File: config.mk
export PLATFORM = asap7
export DESIGN_NAME = stopwatch_timer_flat
export DESIGN_NICKNAME = d
export VERILOG_FILES = /design/src/rtl/stopwatch_timer_if.sv /design/src/rtl/stopwatch_timer.sv /design/src/flat_wrapper.sv
export SDC_FILE = /design/constraint.sdc
export NUM_CORES = 1
export LEC_CHECK = 0
export BUFFER_PORTS_ARGS = -buffer_cell BUFx3_ASAP7_75t_R
export CELL_PAD_IN_SITES_DETAIL_PLACEMENT = 1
export CELL_PAD_IN_SITES_GLOBAL_PLACEMENT = 1
export CORE_MARGIN = 2
export CORE_UTILIZATION = 40
export CORNER = TC
export DETAILED_ROUTE_END_ITERATION = 7
export GPL_TIMING_DRIVEN = 0
export HOLD_SLACK_MARGIN = 12.0
export PLACE_DENSITY = 0.78
export SLEW_MARGIN = 20
export SYNTH_ARGS = -nofsm -noshare
export SYNTH_HDL_FRONTEND = slang
export SYNTH_SLANG_ARGS = --single-unit
export TNS_END_PERCENT = 100
File: constraint.sdc
# times in ps, capacitances in fF
create_clock -name clk -period 617 [get_ports clk]
set_clock_uncertainty 15 [all_clocks]
set_input_delay 30.85 -clock clk [delete_from_list [all_inputs] [get_ports clk]]
set_output_delay 30.85 -clock clk [all_outputs]
set_load 2 [all_outputs]
File: src/rtl/stopwatch_timer_if.sv
// Control pulses, BCD display digits and status flags shared between the
// stopwatch core (slave) and whatever drives it (master).
interface stopwatch_timer_if;
    logic        start_stop;
    logic        clear;
    logic        lap;
    logic        mode;
    logic        load;
    logic [23:0] preset;

    logic [3:0]  cs0;
    logic [3:0]  cs1;
    logic [3:0]  sec0;
    logic [3:0]  sec1;
    logic [3:0]  min0;
    logic [3:0]  min1;
    logic [3:0]  hrs0;
    logic [3:0]  hrs1;
    logic        running;
    logic        lap_active;
    logic        done;
    logic        load_err;
    logic        tick;

    modport master (
        output start_stop, clear, lap, mode, load, preset,
        input  cs0, cs1, sec0, sec1, min0, min1, hrs0, hrs1,
        input  running, lap_active, done, load_err, tick
    );

    modport slave (
        input  start_stop, clear, lap, mode, load, preset,
        output cs0, cs1, sec0, sec1, min0, min1, hrs0, hrs1,
        output running, lap_active, done, load_err, tick
    );
endinterface

File: src/rtl/stopwatch_timer.sv
// BCD stopwatch / countdown timer (hh:mm:ss.cc) advancing on an internal
// clock-enable tick, with lap freeze, validated preset load and hour wrap.
module stopwatch_timer #(
    parameter int unsigned CLK_HZ     = 100_000_000,
    parameter int unsigned TICK_HZ    = 100,
    parameter int unsigned HOURS_WRAP = 24
) (
    input  logic             clk,
    input  logic             rst,
    stopwatch_timer_if.slave bus
);
    localparam int unsigned DIV = CLK_HZ / TICK_HZ;
    localparam int unsigned PW  = (DIV > 1) ? $clog2(DIV) : 1;
    localparam logic [PW-1:0] PRE_MAX  = PW'(DIV - 1);
    localparam logic [3:0]    HRS_MAX1 = 4'((HOURS_WRAP - 1) / 10);
    localparam logic [3:0]    HRS_MAX0 = 4'((HOURS_WRAP - 1) % 10);

    typedef struct packed {
        logic [3:0] hrs1;
        logic [3:0] hrs0;
        logic [3:0] min1;
        logic [3:0] min0;
        logic [3:0] sec1;
        logic [3:0] sec0;
        logic [3:0] cs1;
        logic [3:0] cs0;
    } bcd_t;

    typedef enum logic {ST_STOP, ST_RUN} state_e;
    typedef enum logic {DIR_UP, DIR_DOWN} dir_e;

    state_e      state_q, state_d;
    dir_e        dir_q, dir_d;
    bcd_t        cnt_q, cnt_d;
    bcd_t        latch_q, latch_d;
    bcd_t        disp_q, disp_d;
    logic [PW-1:0] pre_q, pre_d;
    logic        lap_act_q, lap_act_d;
    logic        done_q, done_d;
    logic        load_err_q, load_err_d;
    logic        tick_q, tick_d;
    logic        tick_now;
    logic        preset_ok;
    logic [7:0]  hrs_val;

    // Returns {next_digit, carry_out}.
    function automatic logic [4:0] digit_up(input logic [3:0] d, input logic [3:0] lim,
                                            input logic cin);
        if (!cin)          return {d, 1'b0};
        else if (d == lim) return {4'd0, 1'b1};
        else               return {d + 4'd1, 1'b0};
    endfunction

    // Returns {next_digit, borrow_out}.
    function automatic logic [4:0] digit_dn(input logic [3:0] d, input logic [3:0] lim,
                                            input logic bin);
        if (!bin)          return {d, 1'b0};
        else if (d == '0)  return {lim, 1'b1};
        else               return {d - 4'd1, 1'b0};
    endfunction

    function automatic bcd_t count_up(input bcd_t t);
        bcd_t r;
        logic cy;
        r = t;
        {r.cs0, cy}  = digit_up(t.cs0,  4'd9, 1'b1);
        {r.cs1, cy}  = digit_up(t.cs1,  4'd9, cy);
        {r.sec0, cy} = digit_up(t.sec0, 4'd9, cy);
        {r.sec1, cy} = digit_up(t.sec1, 4'd5, cy);
        {r.min0, cy} = digit_up(t.min0, 4'd9, cy);
        {r.min1, cy} = digit_up(t.min1, 4'd5, cy);
        if (cy) begin
            if (t.hrs1 == HRS_MAX1 && t.hrs0 == HRS_MAX0) begin
                r.hrs1 = '0;
                r.hrs0 = '0;
            end else if (t.hrs0 == 4'd9) begin
                r.hrs0 = '0;
                r.hrs1 = t.hrs1 + 4'd1;
            end else begin
                r.hrs0 = t.hrs0 + 4'd1;
            end
        end
        return r;
    endfunction

    function automatic bcd_t count_dn(input bcd_t t);
        bcd_t r;
        logic bw;
        r = t;
        {r.cs0, bw}  = digit_dn(t.cs0,  4'd9, 1'b1);
        {r.cs1, bw}  = digit_dn(t.cs1,  4'd9, bw);
        {r.sec0, bw} = digit_dn(t.sec0, 4'd9, bw);
        {r.sec1, bw} = digit_dn(t.sec1, 4'd5, bw);
        {r.min0, bw} = digit_dn(t.min0, 4'd9, bw);
        {r.min1, bw} = digit_dn(t.min1, 4'd5, bw);
        if (bw) begin
            if (t.hrs1 == '0 && t.hrs0 == '0) begin
                r.hrs1 = HRS_MAX1;
                r.hrs0 = HRS_MAX0;
            end else if (t.hrs0 == '0) begin
                r.hrs0 = 4'd9;
                r.hrs1 = t.hrs1 - 4'd1;
            end else begin
                r.hrs0 = t.hrs0 - 4'd1;
            end
        end
        return r;
    endfunction

    always_comb begin
        hrs_val   = 8'(bus.preset[23:20]) * 8'd10 + 8'(bus.preset[19:16]);
        preset_ok = (bus.preset[23:20] <= 4'd9) && (bus.preset[19:16] <= 4'd9) &&
                    (bus.preset[15:12] <= 4'd5) && (bus.preset[11:8]  <= 4'd9) &&
                    (bus.preset[7:4]   <= 4'd5) && (bus.preset[3:0]   <= 4'd9) &&
                    (hrs_val < 8'(HOURS_WRAP));
    end

    always_comb begin
        state_d    = state_q;
        dir_d      = dir_q;
        cnt_d      = cnt_q;
        latch_d    = latch_q;
        pre_d      = pre_q;
        lap_act_d  = lap_act_q;
        done_d     = done_q;
        load_err_d = 1'b0;
        tick_d     = 1'b0;
        tick_now   = (state_q == ST_RUN) && (pre_q == PRE_MAX);

        // The tick is applied first; control pulses then override or stop it.
        if (state_q == ST_RUN) begin
            if (tick_now) begin
                pre_d  = '0;
                tick_d = 1'b1;
                cnt_d  = (dir_q == DIR_DOWN) ? count_dn(cnt_q) : count_up(cnt_q);
                if (dir_q == DIR_DOWN && cnt_d == '0) begin
                    state_d = ST_STOP;
                    done_d  = 1'b1;
                end
            end else begin
                pre_d = pre_q + 1'b1;
            end
        end

        if (bus.clear) begin
            cnt_d     = '0;
            latch_d   = '0;
            pre_d     = '0;
            state_d   = ST_STOP;
            lap_act_d = 1'b0;
            done_d    = 1'b0;
        end else if (bus.load) begin
            if (state_q == ST_STOP) begin
                if (preset_ok) begin
                    cnt_d  = bcd_t'({bus.preset, 8'h00});
                    pre_d  = '0;
                    done_d = 1'b0;
                end else begin
                    load_err_d = 1'b1;
                end
            end
        end else if (bus.start_stop) begin
            if (state_q == ST_RUN) begin
                state_d = ST_STOP;
            end else begin
                dir_d = bus.mode ? DIR_DOWN : DIR_UP;
                if (bus.mode && cnt_q == '0) done_d = 1'b1;
                else                         state_d = ST_RUN;
            end
        end else if (bus.lap) begin
            // Latch takes the pre-tick value when a tick lands in the same cycle.
            if (state_q == ST_RUN && !lap_act_q) begin
                latch_d   = cnt_q;
                lap_act_d = 1'b1;
            end else if (lap_act_q) begin
                lap_act_d = 1'b0;
            end
        end

        disp_d = lap_act_d ? latch_d : cnt_d;
    end

    always_ff @(posedge clk or negedge rst) begin
        if (!rst) begin
            state_q    <= ST_STOP;
            dir_q      <= DIR_UP;
            cnt_q      <= '0;
            latch_q    <= '0;
            disp_q     <= '0;
            pre_q      <= '0;
            lap_act_q  <= 1'b0;
            done_q     <= 1'b0;
            load_err_q <= 1'b0;
            tick_q     <= 1'b0;
        end else begin
            state_q    <= state_d;
            dir_q      <= dir_d;
            cnt_q      <= cnt_d;
            latch_q    <= latch_d;
            disp_q     <= disp_d;
            pre_q      <= pre_d;
            lap_act_q  <= lap_act_d;
            done_q     <= done_d;
            load_err_q <= load_err_d;
            tick_q     <= tick_d;
        end
    end

    assign bus.hrs1       = disp_q.hrs1;
    assign bus.hrs0       = disp_q.hrs0;
    assign bus.min1       = disp_q.min1;
    assign bus.min0       = disp_q.min0;
    assign bus.sec1       = disp_q.sec1;
    assign bus.sec0       = disp_q.sec0;
    assign bus.cs1        = disp_q.cs1;
    assign bus.cs0        = disp_q.cs0;
    assign bus.running    = (state_q == ST_RUN);
    assign bus.lap_active = lap_act_q;
    assign bus.done       = done_q;
    assign bus.load_err   = load_err_q;
    assign bus.tick       = tick_q;
endmodule
File: src/flat_wrapper.sv
// flat-port wrapper written by rule: the top's interface ports become plain ports
module stopwatch_timer_flat 
#(
    parameter int unsigned CLK_HZ     = 100_000_000,
    parameter int unsigned TICK_HZ    = 100,
    parameter int unsigned HOURS_WRAP = 24
)
  (clk, rst, bus_start_stop, bus_clear, bus_lap, bus_mode, bus_load, bus_preset, bus_cs0, bus_cs1, bus_sec0, bus_sec1, bus_min0, bus_min1, bus_hrs0, bus_hrs1, bus_running, bus_lap_active, bus_done, bus_load_err, bus_tick);
  stopwatch_timer_if bus_i ();
  input  logic clk;
  input  logic rst;
  input wire logic [$bits(bus_i.start_stop)-1:0] bus_start_stop;
  input wire logic [$bits(bus_i.clear)-1:0] bus_clear;
  input wire logic [$bits(bus_i.lap)-1:0] bus_lap;
  input wire logic [$bits(bus_i.mode)-1:0] bus_mode;
  input wire logic [$bits(bus_i.load)-1:0] bus_load;
  input wire logic [$bits(bus_i.preset)-1:0] bus_preset;
  output wire logic [$bits(bus_i.cs0)-1:0] bus_cs0;
  output wire logic [$bits(bus_i.cs1)-1:0] bus_cs1;
  output wire logic [$bits(bus_i.sec0)-1:0] bus_sec0;
  output wire logic [$bits(bus_i.sec1)-1:0] bus_sec1;
  output wire logic [$bits(bus_i.min0)-1:0] bus_min0;
  output wire logic [$bits(bus_i.min1)-1:0] bus_min1;
  output wire logic [$bits(bus_i.hrs0)-1:0] bus_hrs0;
  output wire logic [$bits(bus_i.hrs1)-1:0] bus_hrs1;
  output wire logic [$bits(bus_i.running)-1:0] bus_running;
  output wire logic [$bits(bus_i.lap_active)-1:0] bus_lap_active;
  output wire logic [$bits(bus_i.done)-1:0] bus_done;
  output wire logic [$bits(bus_i.load_err)-1:0] bus_load_err;
  output wire logic [$bits(bus_i.tick)-1:0] bus_tick;
  assign bus_i.start_stop = bus_start_stop;
  assign bus_i.clear = bus_clear;
  assign bus_i.lap = bus_lap;
  assign bus_i.mode = bus_mode;
  assign bus_i.load = bus_load;
  assign bus_i.preset = bus_preset;
  assign bus_cs0 = bus_i.cs0;
  assign bus_cs1 = bus_i.cs1;
  assign bus_sec0 = bus_i.sec0;
  assign bus_sec1 = bus_i.sec1;
  assign bus_min0 = bus_i.min0;
  assign bus_min1 = bus_i.min1;
  assign bus_hrs0 = bus_i.hrs0;
  assign bus_hrs1 = bus_i.hrs1;
  assign bus_running = bus_i.running;
  assign bus_lap_active = bus_i.lap_active;
  assign bus_done = bus_i.done;
  assign bus_load_err = bus_i.load_err;
  assign bus_tick = bus_i.tick;
  stopwatch_timer #(.CLK_HZ(CLK_HZ), .TICK_HZ(TICK_HZ), .HOURS_WRAP(HOURS_WRAP)) u_core (.clk(clk), .rst(rst), .bus(bus_i));
endmodule
==> metrics.md, run 1 <==
| Metric | Value |
|---|---|
| Outcome | completed |
| Total core area | 293 um2 |
| Post-synthesis adder-cell area fraction | 0% |
| Clock slew at reported path FFs | 17 ps |
| Fraction of the mapped netlist area in compound gates | 21.1% |
| HP Class | input port to asynchronous set/reset pin |
| Core Rows | 63 |
| Area grow syn2layout | 23.2% |
| Crit path cell chain | BUFx3 -> AND4x1 -> BUFx3 -> AND2x2 -> AND5x1 -> AOI211x1 -> AOI21x1 -> AND2x2 -> AND5x1 -> AO221x1 -> BUFx2 -> AOI21x1 -> BUFx2 |
| Final TNS setup | 0 ps |
| TritonCTS clock tree | built |
| Detailed Place HPWL | 2.53 mm |
| First-pass GRT wire length | 5.24 mm |
| # diodes | 0 |
| # H-tree levels | 4 |
| Sequential cell area fraction in the yosys report | 38.7% |
| Initial Util | 40.8% |
| CP Class | register to register |
| Delay of the slowest critical-path stage | 66 ps |
| XOR/XNOR Fraction of Synth Area | 2.84% |
| Fin crit period | 512 ps |
| GP Congestion | 0.625 |
| I/O Buffers | 67 |
| Period utilisation layout | 83.0% |
| RSZ-0062 raised after global routing | false |
| Post-CTS sizing | 0 |
| Clock sinks | 122 |
| Rel. slew slack | 35.6% |
| DR DRC count | 0 |
| Startpoint Class | register |
| # Max-Cap Violations | 0 |
| Avg WL per Cell | 2.62 um |
| Vias per Instance | 7.51 |
| Arrival time worst endpoint | 575 ps |
| Final instance area | 147 um2 |
| Die Footprint | 453 um2 |
| Syn Inst Count | 900 |
| Total Nets Final | 1223 |
| Seq cells post-synth | 122 |
| Maximum net fanout on the critical path | 10 |
| Top cells by area, synth | DFFASRHQNx1 (39%), NAND2x1 (5.3%), OA211x2 (4.8%) |
| Yosys warns | 1 |
| Gr usage total | 9.12% |
| Yosys cell types | 47 |
| Total length of routed wires | 3.48 mm |
| Final setup fails | 0 |
| R2R Path Start | u_core.cnt_q[1]$_DFF_PN0_ |
| Die H | 21.3 um |
| Clk Latency, worst-skew pair | 86 ps |
| LEAKAGE | 131 nW |
| Grt total ovfl | 0 |
| Drt first pass iters | 4 |
| R2R Path End | u_core.bus.running$_DFF_PN0_ |
| Clock root cell | BUFx4 |
| Mean Syn Cell Area | 0.133 um2 |
| Post-synth ARST share | 100% |
| Share of post-route cells with drive strength above 1 | 37.7% |
| Largest family of logic cells by synthesized area | simple AND/OR/NAND/NOR gates |
| Fillers | 2047 |
| Commonest cells post-synth | DFFASRHQNx1 (122), INVx1 (93), BUFx2 (75), NAND2x1 (72), AND3x1 (62) |
| Synth Cell Area | 119 um2 |
| Cell family with most CP delay | simple AND/OR/NAND/NOR gates |
| Clock buffer depth | 2 |
| Req. time, crit path | 680 ps |
| Worst path buffer plus inverter count | 4 |
| Worst setup EP type | register |
| Tightest Pin Transition | 206 ps |
| Instance area at placement | 136 um2 |
| Die span in x | 21.3 um |
| CP max-delay cell | DFFASRHQNx1 |
| DRT antenna net count | 0 |
| Final hold vios | 0 |
| Post-Layout Cell Count | 1331 |
| Slew Viols, Final | 0 |
| Largest net degree at the start of global routing | 44 |
| Fmax | 1.95 GHz |
| Top-count cell post-synth | DFFASRHQNx1 |
| Number of global-route vias before repair | 9256 |
| Flop2flop setup slack | 105 ps |
| Simple-gate area share of the yosys netlist | 26.8% |
| CTS buffer count | 17 |
| Post-synth top flop | DFFASRHQNx1 |
| Pwr dens | 3310 nW/um2 |
| Vias post-DR | 9995 |
| Max VDD drop | 0.00181 V |
| Synth top area share | 38.7% |
| First-iteration detailed-routing DRC count | 304 |
| Placed Cells | 1217 |
| I/O pins | 68 |
| R2r worst-path depth | 13 |
| Area leader, netlist | DFFASRHQNx1 |
## state kept, by name (all words and copies together), names as in the netlist, 4 cells and up
| signal | cells |
|---|---|
| u_core.cnt_q | 32 |
| u_core.bus.sec1 | 4 |
| u_core.bus.hrs0 | 4 |
| u_core.bus.cs0 | 4 |
| u_core.pre_q | 20 |
| u_core.bus.min1 | 4 |
| u_core.bus.hrs1 | 4 |
| u_core.bus.min0 | 4 |
| u_core.bus.sec0 | 4 |
| u_core.latch_q | 32 |
| u_core.bus.cs1 | 4 |
## area by class of cell
type	instances	area, um2	area share (%)
plain buffers	103	8.35	5.68
clock buffers	19	3.78	2.57
clock inverters	13	1.75	1.19
inverters	94	4.18	2.84
multi-input cells	580	60.6	41.2
flip-flops and latches	122	46.2	31.4
well taps	126	3.67	2.50
tie cells	122	5.34	3.63
repair buffers	152	13.2	8.96
## tightest hold or removal path, cell delays in order
cell and delay (ps):
BUFx2 13, BUFx2 17, BUFx4f 15, BUFx2 18, BUFx24 23, BUFx24 24
## repair_timing
action / 4_1_cts / 5_1_grt
hold buffers: 81 / 1
setup buffers: 0 / 0
hold endpoints to repair: 132 / 1
## placed cells by master, fill, tap and decap left out, drive strengths merged
| cell | synthesis | final |
|---|---|---|
| AND2 | 50 | 50 |
| OA21 | 19 | 19 |
| NOR2 | 22 | 22 |
| OR5 | 14 | 14 |
| NOR3 | 4 | 4 |
| AND5 | 13 | 13 |
| INV | 94 | 105 |
| NAND2 | 72 | 72 |
| OA221 | 1 | 1 |
| BUF | 103 | 274 |
| TIEHI | 1 | 122 |
| XOR2 | 4 | 4 |
| AO222 | 1 | 1 |
| AOI21 | 20 | 20 |
| OAI21 | 13 | 13 |
| AND4 | 32 | 32 |
| AOI221 | 1 | 1 |
| OAI22 | 10 | 10 |
| XNOR2 | 17 | 17 |
| AOI211 | 7 | 7 |
| NAND3 | 3 | 3 |
| AO21 | 62 | 62 |
| AND3 | 62 | 62 |
| OR3 | 29 | 29 |
| OA211 | 49 | 49 |
| AOI22 | 4 | 4 |
| DFFASRHQN | 122 | 122 |
| OR2 | 17 | 17 |
| AO22 | 11 | 11 |
| OR4 | 22 | 22 |
| OA22 | 1 | 1 |
| AO31 | 1 | 1 |
| AO32 | 9 | 9 |
| CKINVDC | 0 | 2 |
| AO221 | 8 | 8 |
| OA33 | 2 | 2 |
## cell families after synthesis
family | after synthesis
and+or+nand+nor | 340
AOI/OAI and AO/OA | 219
buffers and inverters | 197
DFF | 122
xor gates and xnor gates | 21
other | 1
## per-stage QoR
stage | hold slack [ps] | setup slack, ps | total power, mW | utilization [%]
after floorplan | -5.31 | 180 | 0.196 | -
after global placement | 42.4 | 144 | 0.218 | 45.8
after detailed placement | 32.5 | 143 | 0.221 | 46.3
after CTS | 12.1 | 110 | 0.486 | 50.2
after global routing | 13.0 | 94.5 | 0.499 | 50.2
final | 14.7 | 105 | 0.487 | 50.2
## how the worst max path moves through the flow
stage | from | end | slack [ps] | cells after the start
after CTS | u_core.cnt_q[1]$_DFF_PN0_ | u_core.bus.running$_DFF_PN0_ | 110 | 13
after global routing | u_core.cnt_q[1]$_DFF_PN0_ | u_core.bus.running$_DFF_PN0_ | 95 | 13
final | u_core.cnt_q[1]$_DFF_PN0_ | u_core.bus.running$_DFF_PN0_ | 105 | 13
after detailed placement | u_core.cnt_q[1]$_DFF_PN0_ | u_core.bus.done$_DFF_PN0_ | 143 | 11
after global placement | u_core.cnt_q[1]$_DFF_PN0_ | u_core.bus.done$_DFF_PN0_ | 144 | 11
after floorplan | u_core.cnt_q[1]$_DFF_PN0_ | u_core.bus.done$_DFF_PN0_ | 180 | 11
## routing by layer
metal / share of wire [%] / wire (um) / track usage, % / up-vias
M5: 2.1 / 72 / 1.72 / 0
M3: 50 / 1760 / 19.0 / 704
M2: 37 / 1290 / 20.9 / 5620
M7: 0 / 0 / 0 / -
M1: - / - / - / 3609
M6: 0 / 0 / 0 / 0
M4: 11 / 368 / 2.57 / 62
## power by group
| part | internal, mW | switching (mW) | total, mW | leakage (nW) |
|---|---|---|---|---|
| Clock | 0.139 | 0.120 | 0.259 | 7.29 |
| Combinational | 0.0416 | 0.0538 | 0.0955 | 107 |
| Sequential | 0.130 | 0.00182 | 0.132 | 17.2 |
| Total | 0.311 | 0.175 | 0.487 | 131 |
Power figures use the tool's default switching activity.
==> run 2, diff against run 1 <==
--- a/config.mk
+++ b/config.mk
@@ -14,7 +14,7 @@
 export DETAILED_ROUTE_END_ITERATION = 7
 export GPL_TIMING_DRIVEN = 0
 export HOLD_SLACK_MARGIN = 12.0
-export PLACE_DENSITY = 0.78
+export PLACE_DENSITY = 0.8
 export SLEW_MARGIN = 20
 export SYNTH_ARGS = -nofsm -noshare
 export SYNTH_HDL_FRONTEND = slang
==> constraint.sdc (replaced) <==
# times in ps, capacitances in fF
create_clock -name clk -period 445 [get_ports clk]
set_clock_uncertainty 15 [all_clocks]
set_input_delay 22.25 -clock clk [delete_from_list [all_inputs] [get_ports clk]]
set_output_delay 22.25 -clock clk [all_outputs]
set_load 2 [all_outputs]
==> run 2 against run 1 <==
Net effect:
- the flow now finishes with violations (setup timing)
- via count grew 3.7%
- power increased by 36%
- clock power rose by 33%
- combinational power is 42% higher
==> metrics.md, run 2 (synthesis gave the netlist of run 1 again) <==
| Metric | Value |
|---|---|
| Total power | 0.664 mW (was 0.487 mW) |
| TritonCTS clock tree | built (unchanged) |
| Fmax | 2.23 GHz (was 1.95 GHz) |
| Post-route setup slack | -2.77 ps (was 105 ps) |
| Number of global-route vias before repair | 9302 (was 9256) |
| CTS buffer count | 17 (unchanged) |
| # diodes | 0 (unchanged) |
| R2R Path Start | u_core.cnt_q[19]$_DFF_PN0_ (was u_core.cnt_q[1]$_DFF_PN0_) |
| Flop2flop setup slack | -3 ps (was 105 ps) |
| R2R Path End | u_core.bus.done$_DFF_PN0_ (was u_core.bus.running$_DFF_PN0_) |
| Arrival time worst endpoint | 499 ps (was 575 ps) |
| Clock buffer depth | 2 (unchanged) |
| Regs by FF count | u_core.cnt_q: 32 flops, u_core.latch_q: 32 flops, u_core.pre_q: 20 flops (unchanged) |
| Crit. Startpoint | u_core.cnt_q[19]$_DFF_PN0_ (was u_core.cnt_q[1]$_DFF_PN0_) |
| Detailed Place HPWL | 2.53 mm (about the same) |
| Clock sinks | 122 (unchanged) |
| Area grow syn2layout | 27.4% (was 23.2%) |
| First-iteration detailed-routing DRC count | 295 (was 304) |
| DR DRC count | 0 (unchanged) |
| R2r worst-path depth | 12 (was 13) |
| Drt first pass iters | 4 (unchanged) |
| Clk Latency, worst-skew pair | 86 ps (about the same) |
| Total length of routed wires | 3.60 mm (was 3.48 mm) |
| Largest net degree at the start of global routing | 43 (was 44) |
| Slew Viols, Final | 0 (unchanged) |
| Final hold vios | 0 (unchanged) |
| Initial Util | 40.8% (unchanged) |
| Avg WL per Cell | 2.61 um (was 2.62 um) |
| RSZ-0062 raised after global routing | true (was false) |
| Delay of the slowest critical-path stage | 60 ps (was 66 ps) |
| Startpoint Class | register (unchanged) |
| Fin crit period | 448 ps (was 512 ps) |
| DRT antenna net count | 0 (unchanged) |
| Worst path buffer plus inverter count | 3 (was 4) |
| Crit path cell chain | BUFx6f -> OR2x2 -> OR5x1 -> OR5x1 -> BUFx6f -> BUFx6f -> OAI21x1 -> AO31x2 -> AND5x2 -> AND5x2 -> AO21x1 -> AO21x2 (was BUFx3 -> AND4x1 -> BUFx3 -> AND2x2 -> AND5x1 -> AOI211x1 -> AOI21x1 -> AND2x2 -> AND5x1 -> AO221x1 -> BUFx2 -> AOI21x1 -> BUFx2) |
| Die H | 21.3 um (unchanged) |
| Total Nets Final | 1274 (was 1223) |
| # H-tree levels | 4 (unchanged) |
| Failing checks | setup timing |
| Maximum net fanout on the critical path | 6 (was 10) |
| Die span in x | 21.3 um (unchanged) |
| Core Rows | 63 (unchanged) |
| Most frequent cells in the layout | BUFx2 (168), DFFASRHQNx1 (122), TIEHIx1 (122) (was BUFx2 (157), DFFASRHQNx1 (122), TIEHIx1 (122)) |
| Vias per Instance | 7.51 (about the same) |
| Pwr dens | 4360 nW/um2 (was 3310 nW/um2) |
| CP Class | register to register (unchanged) |
| Worst setup EP type | register (unchanged) |
| Req. time, crit path | 496 ps (was 680 ps) |
| # Max-Cap Violations | 0 (unchanged) |
| Gr usage total | 9.33% (was 9.12%) |
| CP max-delay cell | DFFASRHQNx1 (unchanged) |
| CP Depth | 12 (was 13) |
| CP Capture Point | u_core.bus.done$_DFF_PN0_ (was u_core.bus.running$_DFF_PN0_) |
| Total core area | 293 um2 (unchanged) |
| Rel. slew slack | 37.5% (was 35.6%) |
| Tightest Pin Transition | 200 ps (was 206 ps) |
| Max VDD drop | 0.00223 V (was 0.00181 V) |
| Vias post-DR | 10400 (was 9995) |
| Period utilisation layout | 101% (was 83.0%) |
| First-pass GRT wire length | 5.34 mm (was 5.24 mm) |
| GP Congestion | 0.626 (was 0.625) |
| Grt total ovfl | 0 (unchanged) |
| Most common cell after layout, fill and taps aside | BUFx2 (unchanged) |
| I/O Buffers | 67 (unchanged) |
| Final setup fails | 2 (was 0) |
| Final Hold Slack | 10.6 ps (was 14.7 ps) |
| Outcome | complete, but fails checks (was completed) |
| Share of post-route cells with drive strength above 1 | 41.5% (was 37.7%) |
| Fillers | 2066 (was 2047) |
| Most used cell, CP | BUFx6f |
| LEAKAGE | 144 nW (was 131 nW) |
| Placed Cells | 1216 (was 1217) |
| Clock slew at reported path FFs | 14 ps (was 17 ps) |
| Post-Layout Cell Count | 1380 (was 1331) |
| I/O pins | 68 (unchanged) |
| HP Class | input port to asynchronous set/reset pin (unchanged) |
| Die Footprint | 453 um2 (unchanged) |
| Clock root cell | BUFx4 (unchanged) |
| Cell family with most CP delay | simple AND/OR/NAND/NOR gates (unchanged) |
==> run 2: metal layers <==
layer | wire length, um | GRT usage [%] | vias up
M7 | 0 | 0 | -
M6 | 0 | 0 | 2
M5 | 89 | 1.94 | 2
M4 | 397 | 2.52 | 81
M3 | 1850 | 20.0 | 756
M2 | 1260 | 20.7 | 5813
M1 | - | - | 3708
==> run 2: tightest hold or removal path: cells and delay by family <==
family | cells | cell delay [ps]
buf+inv | 5 | 130
==> run 2: cell type report <==
type / instances / area [um2] / area share [%]
Timing Repair Buffer: 203 / 17.4 / 11.4
Tie cell: 122 / 5.34 / 3.51
Inverter: 94 / 4.21 / 2.77
Buffer: 103 / 9.03 / 5.93
Sequential cell: 122 / 46.2 / 30.4
Multi-Input combinational cell: 580 / 61.5 / 40.4
Tap cell: 126 / 3.67 / 2.41
Clock inverter: 5 / 0.423 / 0.278
Clock buffer: 25 / 4.42 / 2.90
==> run 2: worst min path at each step <==
stage              startpoint                            to  cells after the start
6_report                  rst  u_core.bus.min1[1]$_DFF_PN0_                      5
5_1_grt        bus_preset[17]    u_core.cnt_q[25]$_DFF_PN0_                      6
4_1_cts        bus_preset[17]    u_core.cnt_q[25]$_DFF_PN0_                      6
3_5_place_dp              rst  u_core.bus.min1[1]$_DFF_PN0_                      1
3_3_place_gp         bus_mode      u_core.dir_q$_DFFE_PN0P_                      2
2_1_floorplan             rst   u_core.bus.cs0[0]$_DFF_PN0_                      0
==> run 2: repair_timing <==
item	4_1_cts	5_1_grt
hold endpoints to repair	138	0
pin swaps	10	29
setup buffers	27	16
gates resized for setup	23	15
hold buffers	91	0
endpoints found under the setup margin	4	17
==> run 2: through the flow <==
stage	cell area, um2	setup WS (ps)	TNS [ps]	util, %
floorplan	125	8.47	0	-
global placement	134	-28.4	-49.6	45.8
detailed placement	135	-29.6	-57.8	46.1
CTS	150	-4.20	-4.20	51.2
global route	152	-6.97	-17.3	52.0
finish	152	-2.77	-4.01	52.0
==> run 2: where the power goes <==
part / internal, mW / switching (mW)
clock network: 0.204 / 0.140
registers: 0.181 / 0.00252
logic: 0.0593 / 0.0769
total: 0.445 / 0.219
==> run 3, diff against run 2 <==
--- a/config.mk
+++ b/config.mk
@@ -8,12 +8,12 @@
 export BUFFER_PORTS_ARGS = -buffer_cell BUFx3_ASAP7_75t_R
 export CELL_PAD_IN_SITES_DETAIL_PLACEMENT = 1
 export CELL_PAD_IN_SITES_GLOBAL_PLACEMENT = 1
-export CORE_MARGIN = 2
 export CORE_UTILIZATION = 40
 export CORNER = TC
 export DETAILED_ROUTE_END_ITERATION = 7
 export GPL_TIMING_DRIVEN = 0
 export HOLD_SLACK_MARGIN = 12.0
+export MAX_ROUTING_LAYER = M5
 export PLACE_DENSITY = 0.8
 export SLEW_MARGIN = 20
 export SYNTH_ARGS = -nofsm -noshare
==> run 3 against run 2 <==
Net effect:
- the flow still finishes with violations (setup timing)
- power is 1.6% higher
- sequential share of layout area fell by 0.38 points
- setup slack got worse by 3.1 ps
- count of clock-buffer cells in the layout is 6 lower
- clock power is 3% higher
- first-iteration DRC count rose by 18%
- sequential power is essentially flat
- register-to-register slack worse by 3 ps
- critical path depth is 1 lower
==> metrics.md, run 3 (synthesis gave the netlist of run 1 again) <==
| Metric | Value |
|---|---|
| # Max-Cap Violations | 0 (unchanged) |
| First-pass GRT wire length | 5.36 mm (was 5.34 mm) |
| R2R Path Start | u_core.cnt_q[19]$_DFF_PN0_ (unchanged) |
| Rel. slew slack | 59.6% (was 37.5%) |
| Outcome | complete, but fails checks (unchanged) |
| RSZ-0062 raised after global routing | true (unchanged) |
| Cell family with most CP delay | simple AND/OR/NAND/NOR gates (unchanged) |
| Share of post-route cells with drive strength above 1 | 42.3% (was 41.5%) |
| Area grow syn2layout | 29.0% (was 27.4%) |
| CTS buffer count | 17 (unchanged) |
| Total Nets Final | 1289 (was 1274) |
| Die H | 19.3 um (was 21.3 um) |
| Startpoint Class | register (unchanged) |
| Crit path cell chain | BUFx6f -> OR2x2 -> OR5x1 -> OR5x1 -> BUFx6f -> OA21x2 -> OA33x2 -> AND5x1 -> AND5x2 -> AO221x1 -> AOI21x1 (was BUFx6f -> OR2x2 -> OR5x1 -> OR5x1 -> BUFx6f -> BUFx6f -> OAI21x1 -> AO31x2 -> AND5x2 -> AND5x2 -> AO21x1 -> AO21x2) |
| Post-route setup slack | -5.86 ps (was -2.77 ps) |
| CP Class | register to register (unchanged) |
| Worst path buffer plus inverter count | 2 (was 3) |
| Final setup fails | 2 (unchanged) |
| Largest net degree at the start of global routing | 45 (was 43) |
| DRT antenna net count | 0 (unchanged) |
| I/O Buffers | 67 (unchanged) |
| Worst setup EP type | register (unchanged) |
| CP Capture Point | u_core.bus.running$_DFF_PN0_ (was u_core.bus.done$_DFF_PN0_) |
| Fin crit period | 451 ps (was 448 ps) |
| TritonCTS clock tree | built (unchanged) |
| Place WS | -28.1 ps (was -29.6 ps) |
| Final TNS setup | -11.1 ps (was -4.01 ps) |
| GP Congestion | 0.715 (was 0.626) |
| Drt first pass iters | 4 (unchanged) |
| Flop2flop setup slack | -6 ps (was -3 ps) |
| # diodes | 0 (unchanged) |
| Wl on M2 | 1.30 mm (was 1.26 mm) |
| Grt total ovfl | 0 (unchanged) |
| Most frequent cells in the layout | BUFx2 (176), DFFASRHQNx1 (122), TIEHIx1 (122) (was BUFx2 (168), DFFASRHQNx1 (122), TIEHIx1 (122)) |
| I/O pins | 68 (unchanged) |
| Clock sinks | 122 (unchanged) |
| Initial Util | 40.8% (unchanged) |
| Vias post-DR | 10400 (about the same) |
| Core Rows | 63 (unchanged) |
| R2R Path End | u_core.bus.running$_DFF_PN0_ (was u_core.bus.done$_DFF_PN0_) |
| Slew Viols, Final | 0 (unchanged) |
| Regs by FF count | u_core.cnt_q: 32 flops, u_core.latch_q: 32 flops, u_core.pre_q: 20 flops (unchanged) |
| Arrival time worst endpoint | 498 ps (was 499 ps) |
| Total core area | 293 um2 (unchanged) |
| DR DRC count | 0 (unchanged) |
| First-iteration detailed-routing DRC count | 347 (was 295) |
| Total length of routed wires | 3.57 mm (was 3.60 mm) |
| CP max-delay cell | DFFASRHQNx1 (unchanged) |
| Detailed Place HPWL | 2.44 mm (was 2.53 mm) |
| Vias per Instance | 7.47 (was 7.51) |
| Period utilisation layout | 101% (about the same) |
| Max VDD drop | 0.00223 V (about the same) |
| Tightest Pin Transition | 129 ps (was 200 ps) |
| Most common cell after layout, fill and taps aside | BUFx2 (unchanged) |
| Req. time, crit path | 493 ps (was 496 ps) |
| Number of global-route vias before repair | 9618 (was 9302) |
| Die span in x | 19.3 um (was 21.3 um) |
| Routed M4 length | 386 um (was 397 um) |
| R2r worst-path depth | 11 (was 12) |
| Delay of the slowest critical-path stage | 60 ps (about the same) |
| # H-tree levels | 4 (unchanged) |
| Clock buffer depth | 2 (unchanged) |
| Fmax | 2.22 GHz (was 2.23 GHz) |
| Die Footprint | 372 um2 (was 453 um2) |
| Pwr dens | 4380 nW/um2 (was 4360 nW/um2) |
| Routed wl M3 | 1.81 mm (was 1.85 mm) |
| Clock slew at reported path FFs | 16 ps (was 14 ps) |
| HP Class | input port to register (was input port to asynchronous set/reset pin) |
| Failing checks | setup timing (unchanged) |
| Final hold vios | 0 (unchanged) |
| Maximum net fanout on the critical path | 10 (was 6) |
| Clock root cell | BUFx4 (unchanged) |
| LEAKAGE | 147 nW (was 144 nW) |
| Clk Latency, worst-skew pair | 88 ps (was 86 ps) |
| Avg WL per Cell | 2.55 um (was 2.61 um) |
| Gr usage total | 15.3% (was 9.33%) |
| Crit. Startpoint | u_core.cnt_q[19]$_DFF_PN0_ (unchanged) |
| CP Depth | 11 (was 12) |
## run 3: cell types whose count changed in the layout (fill, tap and decap cells not counted), sizes merged
cell     before  now
BUF         331  340
INV          99  105
CKINVDC       0    2
## run 3: cell type report
type	instances	area [um2]
fill	2074	139
multi-input combinational	580	61.5
sequential	122	46.2
timing repair buffer	218	18.7
buffer	103	8.97
tie	122	5.34
inverter	94	4.23
clock buffer	19	3.75
tap	126	3.67
clock inverter	13	1.76
## run 3: power by group
group          switching (mW)  leakage (nW)  internal (mW)
clock network           0.163          7.25          0.192
registers             0.00244          17.2          0.181
logic                  0.0764           122         0.0598
total                   0.242           147          0.432
## run 3: worst min-delay path, delay by kind of cell
kind / cells / cell delay [ps]
buffers and inverters: 4 / 66
AO/OA/AOI/OAI: 1 / 23
AND/OR/NAND/NOR: 1 / 19
## run 3: what timing repair did
item / CTS / global route
endpoints found under the setup margin: 7 / 10
cloned: 0 / 1
gates resized for setup: 23 / 13
setup buffers: 33 / 11
hold buffers: 102 / 1
pin swaps: 10 / 17
hold endpoints to repair: 182 / 1
## run 3: per-layer routing
metal / vias up / GRT usage [%] / share of wire, %
M1: 3740 / - / -
M2: 5933 / 26.6 / 36
M3: 686 / 25.0 / 51
M4: 76 / 3.20 / 11
M5: 0 / 2.16 / 2.1
M6: 0 / - / 0
M7: - / - / 0
## run 3: worst min-delay path by stage
stage	from	to	cells past startpoint
floorplan	rst	u_core.bus.cs0[0]$_DFF_PN0_	0
global route	bus_preset[4]	u_core.cnt_q[12]$_DFF_PN0_	6
global placement	bus_load	u_core.bus.load_err$_DFF_PN0_	2
finish	bus_preset[4]	u_core.cnt_q[12]$_DFF_PN0_	6
detailed placement	rst	u_core.bus.min1[2]$_DFF_PN0_	1
CTS	bus_preset[4]	u_core.cnt_q[12]$_DFF_PN0_	6
## run 3: stage by stage
stage / power (mW) / utilization (%) / hold slack [ps] / instances / cell area (um2)
after floorplan: 0.272 / - / -13.9 / 1021 / 125
after global placement: 0.302 / 45.8 / 33.9 / 1214 / 134
after detailed placement: 0.306 / 46.3 / 5.91 / 1217 / 136
after CTS: 0.673 / 52.0 / 12.2 / 1384 / 152
after global routing: 0.692 / 52.6 / 13.0 / 1397 / 154
final: 0.674 / 52.6 / 15.5 / 1397 / 154
